`config.mk`:
```
export PLATFORM = asap7
export DESIGN_NAME = sensor_input_conditioner
export DESIGN_NICKNAME = d
export VERILOG_FILES = /design/src/rtl/sensor_input_conditioner.sv
export SDC_FILE = /design/constraint.sdc
export NUM_CORES = 1
export LEC_CHECK = 0
export BUFFER_PORTS_ARGS = -buffer_cell BUFx2_ASAP7_75t_R
export CAP_MARGIN = 20
export CORE_MARGIN = 1.5
export CORE_UTILIZATION = 55
export CORNER = WC
export CTS_BUF_LIST = BUFx8_ASAP7_75t_R
export DETAILED_ROUTE_END_ITERATION = 8
export GPL_ROUTABILITY_DRIVEN = 0
export PLACE_DENSITY = 0.77
export REMOVE_ABC_BUFFERS = 1
export SKIP_LAST_GASP = 1
export SLEW_MARGIN = 40
export SYNTH_ARGS = -nofsm -noshare
export SYNTH_HDL_FRONTEND = slang
export SYNTH_SLANG_ARGS = --single-unit
export TNS_END_PERCENT = 1
```
`constraint.sdc`:
```
# times in ps, capacitances in fF
create_clock -name clock -period 540 [get_ports clock]
set_input_delay 0 -clock clock [delete_from_list [all_inputs] [get_ports clock]]
set_output_delay 0 -clock clock [all_outputs]
set_load 3 [all_outputs]
```
`src/rtl/sensor_input_conditioner.sv`:
```
// sensor_input_conditioner: sync, prescaled debounce and edge strobes
// for the irrigation sensor and switch lines.
module sensor_input_conditioner #(
  parameter int                 WIDTH          = 8,
  parameter int                 PRESCALE       = 1000,
  parameter int                 STABLE_SAMPLES = 4,
  parameter logic [WIDTH-1:0]   RESET_VALUE    = '0
) (
  input  logic             clock,
  input  logic             reset_n,
  input  logic [WIDTH-1:0] raw_inputs,
  output logic [WIDTH-1:0] debounced,
  output logic [WIDTH-1:0] rising,
  output logic [WIDTH-1:0] falling,
  output logic             any_change,
  output logic             sample_tick
);

  localparam int PW = (PRESCALE > 1) ? $clog2(PRESCALE) : 1;
  localparam int CW = (STABLE_SAMPLES > 1) ? $clog2(STABLE_SAMPLES) : 1;
  localparam logic [PW-1:0] P_LAST = PW'(PRESCALE - 1);
  localparam logic [CW-1:0] C_LAST = CW'(STABLE_SAMPLES - 1);

  logic [WIDTH-1:0]         sync_q1;
  logic [WIDTH-1:0]         sync_q2;
  logic [PW-1:0]            pre_cnt;
  logic                     tick_now;
  logic [WIDTH-1:0][CW-1:0] cnt_q;
  logic [WIDTH-1:0][CW-1:0] cnt_d;
  logic [WIDTH-1:0]         deb_d;
  logic [WIDTH-1:0]         rise_d;
  logic [WIDTH-1:0]         fall_d;

  // Tick is decided from the prescaler so the filter acts on the
  // same edge that raises sample_tick.
  assign tick_now = (pre_cnt == P_LAST);

  // Two-flop synchroniser, clocked every cycle.
  always_ff @(posedge clock or negedge reset_n) begin
    if (!reset_n) begin
      sync_q1 <= RESET_VALUE;
      sync_q2 <= RESET_VALUE;
    end else begin
      sync_q1 <= raw_inputs;
      sync_q2 <= sync_q1;
    end
  end

  // Free-running prescaler with registered tick.
  always_ff @(posedge clock or negedge reset_n) begin
    if (!reset_n) begin
      pre_cnt     <= '0;
      sample_tick <= 1'b0;
    end else begin
      pre_cnt     <= tick_now ? '0 : pre_cnt + PW'(1);
      sample_tick <= tick_now;
    end
  end

  // Per-bit mismatch counting and acceptance of a new level.
  always_comb begin
    deb_d  = debounced;
    rise_d = '0;
    fall_d = '0;
    cnt_d  = cnt_q;
    if (tick_now) begin
      for (int b = 0; b < WIDTH; b++) begin
        if (sync_q2[b] == debounced[b]) begin
          cnt_d[b] = '0;
        end else if (cnt_q[b] == C_LAST) begin
          deb_d[b]  = sync_q2[b];
          rise_d[b] = sync_q2[b];
          fall_d[b] = ~sync_q2[b];
          cnt_d[b]  = '0;
        end else begin
          cnt_d[b] = cnt_q[b] + CW'(1);
        end
      end
    end
  end

  // Filter state and one-cycle strobes.
  always_ff @(posedge clock or negedge reset_n) begin
    if (!reset_n) begin
      cnt_q      <= '0;
      debounced  <= RESET_VALUE;
      rising     <= '0;
      falling    <= '0;
      any_change <= 1'b0;
    end else begin
      cnt_q      <= cnt_d;
      debounced  <= deb_d;
      rising     <= rise_d;
      falling    <= fall_d;
      any_change <= (|rise_d) | (|fall_d);
    end
  end

endmodule
```
==> impl_metrics.json, run 1 <==
{
  "place_inst": 426,
  "ys_top_cells_by_count": "DFFASRHQNx1, INVx1, AND3x1",
  "yosys_register_bits": 68,
  "rsz0062_at_grt": "false",
  "first_pass_iters": 3,
  "crit_top_cell": "BUFx3",
  "die_x_um": 11.7,
  "finalNetCount": 412,
  "drc": 0,
  "timing.hold.ws_ps": 4.38,
  "pin_count": 36,
  "synth_top_cells_by_area": "DFFASRHQNx1, INVx1, AND3x1, XOR2x2, AO21x1",
  "wl_m3_um": 342,
  "routed_wl_um": 647,
  "die_y_um": 11.7,
  "synth.distinct_cells": 27,
  "slowest_delay_ps": 117,
  "synth_seq_area_share_pct": 61.8,
  "worstHoldPathType": "in -> reg",
  "std_cell_rows": 31,
  "fin_cells": 469,
  "status": "complete, no violations",
  "grt_pass1_vias": 2530,
  "cp.required_ps": 581,
  "grt_usage_pct": 6.25,
  "wl_per_cell_um": 1.38,
  "worst_slew_pin_slew_ps": 182,
  "synth_area_um2": 41.7,
  "synth_warnings": 1,
  "worst_setup_path_start_kind": "flip-flop",
  "numPortBuffers": 35,
  "cts_hold_buf": 27,
  "fill_cells": 362,
  "ir_worst_vdd_v": 0.00138,
  "timing.setup.critical_path_class": "reg -> reg",
  "cts_setup_buffers": 0,
  "path_clk_slew_ps": 22,
  "fin_ws_ps": 82.8,
  "leakage_uw": 0.537,
  "synth_area_per_cell_um2": 0.160,
  "core_um2": 72.8,
  "vias": 2634,
  "drv_slew": 0,
  "synth_top_area_cell": "DFFASRHQNx1",
  "hold_depth": 4,
  "arrival_ps": 498,
  "synthCells": 260,
  "wl_m4_um": 53,
  "cts_buffers": 9,
  "cp_cell_sequence": "NOR3x1, NAND2x1, BUFx3, BUFx3, BUFx3, BUFx3, AOI21x1, AOI21x1",
  "async_reset_ff_share_pct": 100,
  "yosys_most_used_dff": "DFFASRHQNx1",
  "critPathCaptureType": "flip-flop",
  "grt_max_degree": 53,
  "cpMaxStageDelayCell": "DFFASRHQNx1",
  "root_buffer": "BUFx8",
  "clock-sinks": 68,
  "clock_skew_ps": 3.92,
  "grt_pass1_wl_um": 1110,
  "cap_violations": 0,
  "dieArea_um2": 137,
  "finalCriticalPeriod_ps": 457,
  "tns_ps": 0,
  "grt_overflow_total": 0,
  "synth_most_common_cell": "DFFASRHQNx1",
  "initial_utilization_pct": 57.3,
  "cts_tree": "done",
  "detail-route-antenna-nets": 0,
  "p_per_area_nw_per_um2": 3310,
  "setup_viol": 0,
  "min_period_over_period_pct": 84.7,
  "fmax_mhz": 2190,
  "clk_latency_ps": 73,
  "drt-initial-drc-count": 65,
  "drt-m2-wl_um": 225,
  "top_layer_used": "M5",
  "syn_to_final_growth_pct": 28.0,
  "viasPerCell": 5.62,
  "hpwlAfterDp_um": 483,
  "ff2ff_path_depth": 8,
  "num_antenna_cells": 0,
  "preCtsSetupSlack_ps": 84.8,
  "drive_above_1_share_pct": 27.8,
  "htree_levels": 3,
  "critPathMaxFanout": 6,
  "relSlewSlack_pct": 43.2,
  "hold_violations": 0,
  "clockBufferDepth": 2,
  "synth.top_cell.area_share_pct": 61.8
}
==> cells by family (layout without fill, tap and decap cells) <==
family,after synthesis,after routing,synth area share [%]
AND/OR/NAND/NOR,73,73,16.5
other,1,68,0.105
AO/OA/AOI/OAI,38,38,9.51
flip-flops,68,68,61.8
XOR/XNOR,12,12,4.62
buffers and inverters,68,148,7.45
==> state kept, by name, indices dropped and copies added, names as in the netlist <==
| register | count |
|---|---|
| debounced | 8 |
| sample_tick | 1 |
| any_change | 1 |
| sync_q2 | 8 |
| pre_cnt | 10 |
| rising | 8 |
| cnt_q | 16 |
| sync_q1 | 8 |
| falling | 8 |
==> final timing paths <==
| kind | startpoint | to | slack (ps) |
|---|---|---|---|
| worst max-delay path | pre_cnt[0] | cnt_q[6] | 83 |
| worst min-delay path | raw_inputs[1] | sync_q1[1] | 4 |
| worst max register to register | pre_cnt[0] | cnt_q[6] | 83 |
| worst min register to register | sync_q1[3] | sync_q2[3] | 65 |
| max in group asynchronous | reset_n | sync_q2[2] | 478 |
| min in group asynchronous | reset_n | sync_q2[4] | 10 |
==> worst max-delay path, delay by kind of cell, from the launching register on <==
| kind | cells | cell delay, ps |
|---|---|---|
| buffers and inverters | 4 | 149 |
| DFF | 1 | 117 |
| and+or+nand+nor | 2 | 110 |
| AOI/OAI and AO/OA | 2 | 47 |
==> stage by stage <==
stage / total power [uW] / util [%] / cell area [um2]
finish: 177 / 73.4 / 53.4
global route: 183 / 73.4 / 53.4
CTS: 178 / 73.4 / 53.4
detailed placement: 83.7 / 67.6 / 49.2
global placement: 83.5 / 67.1 / 48.8
floorplan: 80.2 / - / 44.3
==> power breakdown <==
group / internal, uW / leakage (uW) / total (uW) / switching (uW)
logic: 3.97 / 0.362 / 10.9 / 6.55
registers: 73.0 / 0.137 / 74.1 / 0.944
clock network: 51.4 / 0.0376 / 91.9 / 40.4
==> layout by cell type, fill, tap and decap left out, types with 3 or more instances in the layout <==
master / netlist / routed
DFFASRHQNx1: 68 / 68
TIEHIx1: 1 / 68
INVx1: 64 / 65
BUFx2: 3 / 62
AND3x1: 21 / 21
AO21x1: 15 / 15
NOR2x1: 11 / 11
XOR2x2: 11 / 11
BUFx8: 0 / 11
AND4x1: 10 / 10
NAND2x1: 10 / 10
AND2x2: 8 / 8
AOI21x1: 8 / 8
OAI21x1: 5 / 5
OA21x2: 5 / 5
INVx2: 0 / 4
BUFx3: 1 / 4
OR5x1: 3 / 3
==> layout make-up <==
cell class,count,area [um2],share of cell area (%)
Tie cell,68,2.97,5.57
Clock inverter,6,0.365,0.683
Inverter,64,2.80,5.24
Timing Repair Buffer,68,5.15,9.64
Tap cell,62,1.81,3.39
Sequential cell,68,25.8,48.3
Clock buffer,10,1.75,3.28
Multi-Input combinational cell,123,12.8,23.9
==> routing by layer <==
metal | vias up | GRT usage, %
M7 | - | 0
M6 | 0 | 0
M5 | 0 | 2.53
M4 | 30 | 2.31
M3 | 102 | 13.0
M2 | 1464 | 12.7
M1 | 1038 | -
Note: power is estimated with default switching activity, not from simulation.
==> run 2: changes to the inputs <==
ABC_AREA = 1   (was not set)
PLACE_DENSITY = 0.8   (was 0.77)
clock period = 409 ps   (was 540 ps; I/O delays follow)
==> run 2 against run 1 <==
Compared with the run above: design area up 3.9%; non-clock buffer count stayed put; first-iteration DRC count fell by 4.6%; combinational power rose by 43%; critical path depth did not move; largest cell class unchanged; critical path type unchanged; cell count up 3.6%; setup slack got worse by 65 ps; maximum frequency rose by 17%; clock-buffer cell count is 1 lower; wire length increased by 13%.
==> impl_metrics.json, run 2 <==
{
  "place_inst": 442,
  "dieArea_um2": 143,
  "yosys_most_used_dff": "DFFASRHQNx1",
  "die_x_um": 12.0,
  "ir_worst_vdd_v": 0.00152,
  "routed_wl_um": 729,
  "path_buf_inv": 1,
  "drt-initial-drc-count": 62,
  "fill_cells": 364,
  "hold_violations": 0,
  "wl_per_cell_um": 1.50,
  "synth_top_area_cell": "DFFASRHQNx1",
  "synth_area_per_cell_um2": 0.159,
  "critPathCaptureType": "flip-flop",
  "grt_overflow_total": 0,
  "final_core_util_pct": 72.0,
  "largest_register": "cnt_q",
  "clockBufferDepth": 2,
  "grt_pass1_vias": 2704,
  "synthCells": 277,
  "fin_ws_ps": 17.6,
  "clockPowerShare_pct": 49.9,
  "async_reset_ff_share_pct": 100,
  "std_cell_rows": 32,
  "setup_viol": 0,
  "drc": 0,
  "critPathMaxFanout": 19,
  "largest_reg_flops": 16,
  "seqPwrFrac_pct": 43.2,
  "first_pass_iters": 4,
  "mostFrequentLayoutCell": "INVx1",
  "core_um2": 77.0,
  "grt_pass1_wl_um": 1220,
  "p_comb_share_pct": 6.9,
  "finalCriticalPeriod_ps": 391,
  "synth_most_common_cell": "INVx1",
  "grt_max_degree": 36,
  "cp_cell_sequence": "NOR2x2, NAND3x2, NOR2x2, BUFx4f, OAI21x1, NAND2x1, NOR2x1, NAND2x1",
  "preCtsSetupSlack_ps": 2.52,
  "grt_usage_pct": 6.70,
  "detail-route-antenna-nets": 0,
  "status": "complete, no violations",
  "worstHoldPathType": "in -> reg",
  "timing.hold.ws_ps": 4.18,
  "relSlewSlack_pct": 52.4,
  "numPortBuffers": 35,
  "p_per_area_nw_per_um2": 4080,
  "worst_setup_path_start_kind": "flip-flop",
  "cts_buffers": 9,
  "drive_above_1_share_pct": 33.2,
  "placed_area_um2": 51.4,
  "synth_area_um2": 44.1,
  "p_int_uw": 163,
  "worst_slew_pin_slew_ps": 152,
  "p_sw_share_pct": 27.6,
  "pin_count": 36,
  "fin_cells": 486,
  "viasPerCell": 5.82,
  "most-common-layout-cells": "INVx1, DFFASRHQNx1, TIEHIx1",
  "htree_levels": 3,
  "vias": 2830,
  "cp_top_family": "simple AND/OR/NAND/NOR gates",
  "reg_top3": "cnt_q: 16 flops, pre_cnt: 10 flops",
  "synth.top_cell.area_share_pct": 58.4,
  "arrival_ps": 434,
  "rsz0062_at_grt": "false",
  "clk_latency_ps": 74,
  "fin_area_um2": 55.4,
  "initial_utilization_pct": 57.3,
  "clock-sinks": 68,
  "hpwlAfterDp_um": 520,
  "cts_tree": "done",
  "min_period_over_period_pct": 95.7,
  "synth_warnings": 1,
  "num_antenna_cells": 0,
  "clock_skew_ps": 4.07,
  "synth_top_cells_by_area": "DFFASRHQNx1, INVx1, OA21x2, XOR2x2, AO21x1",
  "timing.setup.critical_path_class": "reg -> reg",
  "cp.required_ps": 452,
  "cpMaxStageDelayCell": "DFFASRHQNx1",
  "fmax_mhz": 2550,
  "cap_violations": 0,
  "root_buffer": "BUFx8",
  "synth.distinct_cells": 25,
  "drv_slew": 0,
  "path_clk_slew_ps": 22,
  "leakage_uw": 0.584,
  "switchingPower_uw": 62.5,
  "ys_top_cells_by_count": "INVx1, DFFASRHQNx1, OA21x2",
  "yosys_register_bits": 68,
  "syn_to_final_growth_pct": 25.6,
  "synth_seq_area_share_pct": 58.4,
  "die_y_um": 12.0,
  "slowest_delay_ps": 109,
  "finalNetCount": 428
}
## run 2: cell types whose count changed after synthesis, moves of 3 or more
cell and delta:
AND2x2 -3, AND3x1 -18, OA21x2 +18, OR5x1 -3
AO21x1 +3, OAI21x1 +8, AO21x2 +4, AND2x4 +10
INVx1 +5, AND4x1 +5, AOI21x1 -5
## run 2: cell type report
| type | instances | area [um2] | area share [%] |
|---|---|---|---|
| Multi-Input combinational cell | 132 | 14.6 | 26.4 |
| Tap cell | 64 | 1.87 | 3.37 |
| Timing Repair Buffer | 68 | 5.18 | 9.33 |
| Clock inverter | 6 | 0.306 | 0.552 |
| Tie cell | 68 | 2.97 | 5.36 |
| Clock buffer | 9 | 1.57 | 2.84 |
| Sequential cell | 68 | 25.8 | 46.5 |
| Inverter | 71 | 3.13 | 5.65 |
## run 2: worst register-to-register path: cells and delay by family (launching register included)
family | cells | stage delay (ps)
AOI/OAI and AO/OA | 1 | 32
buffers and inverters | 1 | 58
DFF | 1 | 109
and+or+nand+nor | 6 | 162
## run 2: worst paths after layout
check | from | endpoint | slack, ps | cells after the start
hold reg to reg | sync_q1[0] | sync_q2[0] | 66 | 1
hold / removal | raw_inputs[6] | sync_q1[6] | 4 | 4
max in group asynchronous | reset_n | cnt_q[9] | 321 | 5
setup / recovery | pre_cnt[1] | any_change | 18 | 8
min in group asynchronous | reset_n | falling[0] | 22 | 5
setup reg to reg | pre_cnt[1] | any_change | 18 | 8
## run 2: power groups by stage
stage          logic, uW  registers (uW)  clock network [uW]
3_5_place_dp        11.8            99.8                   0
4_1_cts             15.2            97.8                 113
2_1_floorplan       7.08            99.7                   0
3_3_place_gp        11.6            99.8                   0
5_1_grt             16.7            97.8                 118
6_report            15.6            97.7                 113
## run 2: cells by family (layout without fill, tap and decap cells)
kind of cell	after synthesis	count (layout)	synth area share (%)
buffers and inverters	76	154	8.33
XOR/XNOR	11	11	4.00
other	1	68	0.0991
flip-flops	68	68	58.4
AND/OR/NAND/NOR	59	59	14.9
AO/OA/AOI/OAI	62	62	14.3
## run 2: layer usage
metal / vias to the layer above / track usage [%] / share of wire [%] / wire [um]
M1: 1070 / - / - / -
M2: 1594 / 13.8 / 34 / 250
M3: 136 / 14.5 / 54 / 396
M4: 30 / 1.92 / 7.8 / 57
M5: 0 / 2.42 / 3.3 / 24
M6: 0 / 0 / 0 / 0
M7: - / 0 / 0 / 0
## run 2: stage by stage
stage	TNS, ps	total power (uW)
after floorplan	-1294	107
after global placement	0	111
after detailed placement	0	112
after CTS	0	226
after global routing	0	233
final	0	226
## run 2: what timing repair did
action,4_1_cts,5_1_grt
hold buffers,28,0
setup endpoints to repair,1,4
endpoints found under the hold margin,41,0
setup buffers,0,1
pin swaps,0,0
gates resized for setup,1,1
==> run 3: changes to the inputs <==
CAP_MARGIN = not set   (was 20)
PLACE_DENSITY = 0.77   (was 0.8)
clock period = 440 ps   (was 409 ps; I/O delays follow)
==> run 3 against run 2 <==
Compared with the run above: largest power group unchanged; first-iteration DRC count up 100%; combinational power down 3%; core utilization up 0.34 points; maximum frequency down 6.6%; clock-buffer cell count unchanged; cell count up 0.21%; critical endpoint unchanged; die area unchanged; sequential power down 7.1%; total power down 5.7%.
==> impl_metrics.json, run 3 (same netlist as run 2, synthesis figures left out) <==
{
  "status": "complete, no violations",
  "hp-start": "raw_inputs[6]",
  "grt_pass1_wl_um": 1190,
  "routed_wl_um": 679,
  "clockPowerShare_pct": 50.4,
  "critPathCaptureType": "flip-flop",
  "worst_setup_path_start_kind": "flip-flop",
  "core_um2": 77.0,
  "switchingPower_uw": 59.5,
  "cts_tree": "done",
  "grt_pass1_vias": 2679,
  "wl_m3_um": 354,
  "fin_ws_ps": 20.9,
  "ir_worst_vdd_v": 0.00170,
  "clk_latency_ps": 75,
  "drc": 0,
  "wl_m4_um": 67,
  "startpoint": "pre_cnt[0]",
  "std_cell_rows": 32,
  "p_per_area_nw_per_um2": 3830,
  "drt-m2-wl_um": 236,
  "fmax_mhz": 2390,
  "place_inst": 444,
  "syn_to_final_growth_pct": 26.2,
  "largest_register": "cnt_q",
  "reg_top3": "cnt_q: 16 flops, pre_cnt: 10 flops",
  "path_clk_slew_ps": 24,
  "worstHoldPathType": "in -> reg",
  "detail-route-antenna-nets": 0,
  "grt_overflow_total": 0,
  "wl_per_cell_um": 1.39,
  "finalPower_uw": 214,
  "die_y_um": 12.0,
  "fin_cells": 487,
  "worst_slew_pin_slew_ps": 118,
  "preCtsSetupSlack_ps": 22.5,
  "first_pass_iters": 2,
  "hpwlAfterDp_um": 514,
  "htree_levels": 3,
  "fin_area_um2": 55.7,
  "placed_area_um2": 51.7,
  "vias": 2778,
  "viasPerCell": 5.70,
  "num_antenna_cells": 0,
  "clockBufferDepth": 2,
  "grt_usage_pct": 6.53,
  "largest_reg_flops": 16,
  "initial_utilization_pct": 57.3,
  "reg2reg_setup_slack_ps": 21,
  "min_period_over_period_pct": 95.3,
  "clock-sinks": 68,
  "cp.required_ps": 483,
  "drive_above_1_share_pct": 33.8,
  "reg2reg_from": "pre_cnt[0]",
  "numPortBuffers": 35,
  "drv_slew": 0,
  "cts_setup_buffers": 0,
  "clock_skew_ps": 4.96,
  "p_comb_share_pct": 7.1,
  "rsz0062_at_grt": "false",
  "hold_violations": 0,
  "p_sw_share_pct": 27.8,
  "cap_violations": 0,
  "most-common-layout-cells": "INVx1, DFFASRHQNx1, TIEHIx1",
  "cts_buffers": 9,
  "dieArea_um2": 143,
  "pin_count": 36,
  "critPathMaxFanout": 19,
  "grt_max_degree": 24,
  "p_int_uw": 153,
  "setup_viol": 0,
  "drt-initial-drc-count": 127,
  "seqPwrFrac_pct": 42.5,
  "root_buffer": "BUFx8",
  "finalNetCount": 429,
  "mostFrequentLayoutCell": "INVx1",
  "leakage_uw": 0.586,
  "relSlewSlack_pct": 63.0,
  "arrival_ps": 462,
  "finalCriticalPeriod_ps": 419,
  "tns_ps": 0,
  "die_x_um": 12.0,
  "timing.setup.critical_path_class": "reg -> reg"
}
==> run 3: changes by cell type in the layout (fill, tap and decap cells not counted) <==
cell    before  now
BUFx6f       2    1
INVx1       72   70
BUFx5        0    1
INVx4        0    2
BUFx4f       1    0
BUFx12       0    1
BUFx3        2    3
==> run 3: final timing paths <==
| check | end | cells after the start |
|---|---|---|
| setup / recovery | any_change | 8 |
| hold reg to reg | sync_q2[5] | 1 |
| max in group asynchronous | rising[6] | 5 |
| min in group asynchronous | pre_cnt[5] | 5 |
| setup reg to reg | any_change | 8 |
| hold / removal | sync_q1[6] | 4 |
==> run 3: layout make-up <==
| type | count | area, um2 |
|---|---|---|
| fill | 387 | 21.3 |
| tie | 68 | 2.97 |
| tap | 64 | 1.87 |
| clock buffer | 9 | 1.57 |
| timing repair buffer | 69 | 5.35 |
| sequential | 68 | 25.8 |
| clock inverter | 6 | 0.394 |
| multi-input combinational | 132 | 14.6 |
| inverter | 71 | 3.13 |
==> run 3: critical path, stage by stage, from the launching register on <==
cell and delay (ps):
DFFASRHQNx1 116, NOR2x2 43, NAND3x2 27, NOR2x2 29, BUFx3 68, OAI21x1 34
NAND2x1 28, NOR2x1 19, NAND2x1 20
==> run 3: per-layer routing <==
| layer | share of wire [%] | vias to the layer above | global-route usage (%) |
|---|---|---|---|
| M6 | 0 | 0 | 0 |
| M3 | 52 | 134 | 13.5 |
| M7 | 0 | - | 0 |
| M2 | 35 | 1544 | 13.5 |
| M5 | 2.8 | 0 | 2.12 |
| M4 | 9.9 | 29 | 2.89 |
| M1 | - | 1071 | - |
==> run 3: power groups by stage <==
stage	Sequential [uW]	Combinational (uW)	Clock, uW
after floorplan	92.7	6.60	0
after global placement	92.8	10.7	0
after detailed placement	92.8	11.7	0
after CTS	90.8	15.0	109
after global routing	90.9	16.3	115
final	90.8	15.2	108
==> run 3: per-stage QoR <==
stage	utilization (%)	hold WS, ps
6_report	72.4	2.76
5_1_grt	72.4	0.243
3_3_place_gp	66.6	6.74
3_5_place_dp	67.1	6.91
2_1_floorplan	-	-28.2
4_1_cts	72.3	2.55
==> run 3: timing repair <==
| action | CTS | global route |
|---|---|---|
| gates resized for setup | 0 | 1 |
| endpoints found under the setup margin | 0 | 1 |
| hold endpoints to repair | 76 | 0 |
| hold buffers | 28 | 0 |
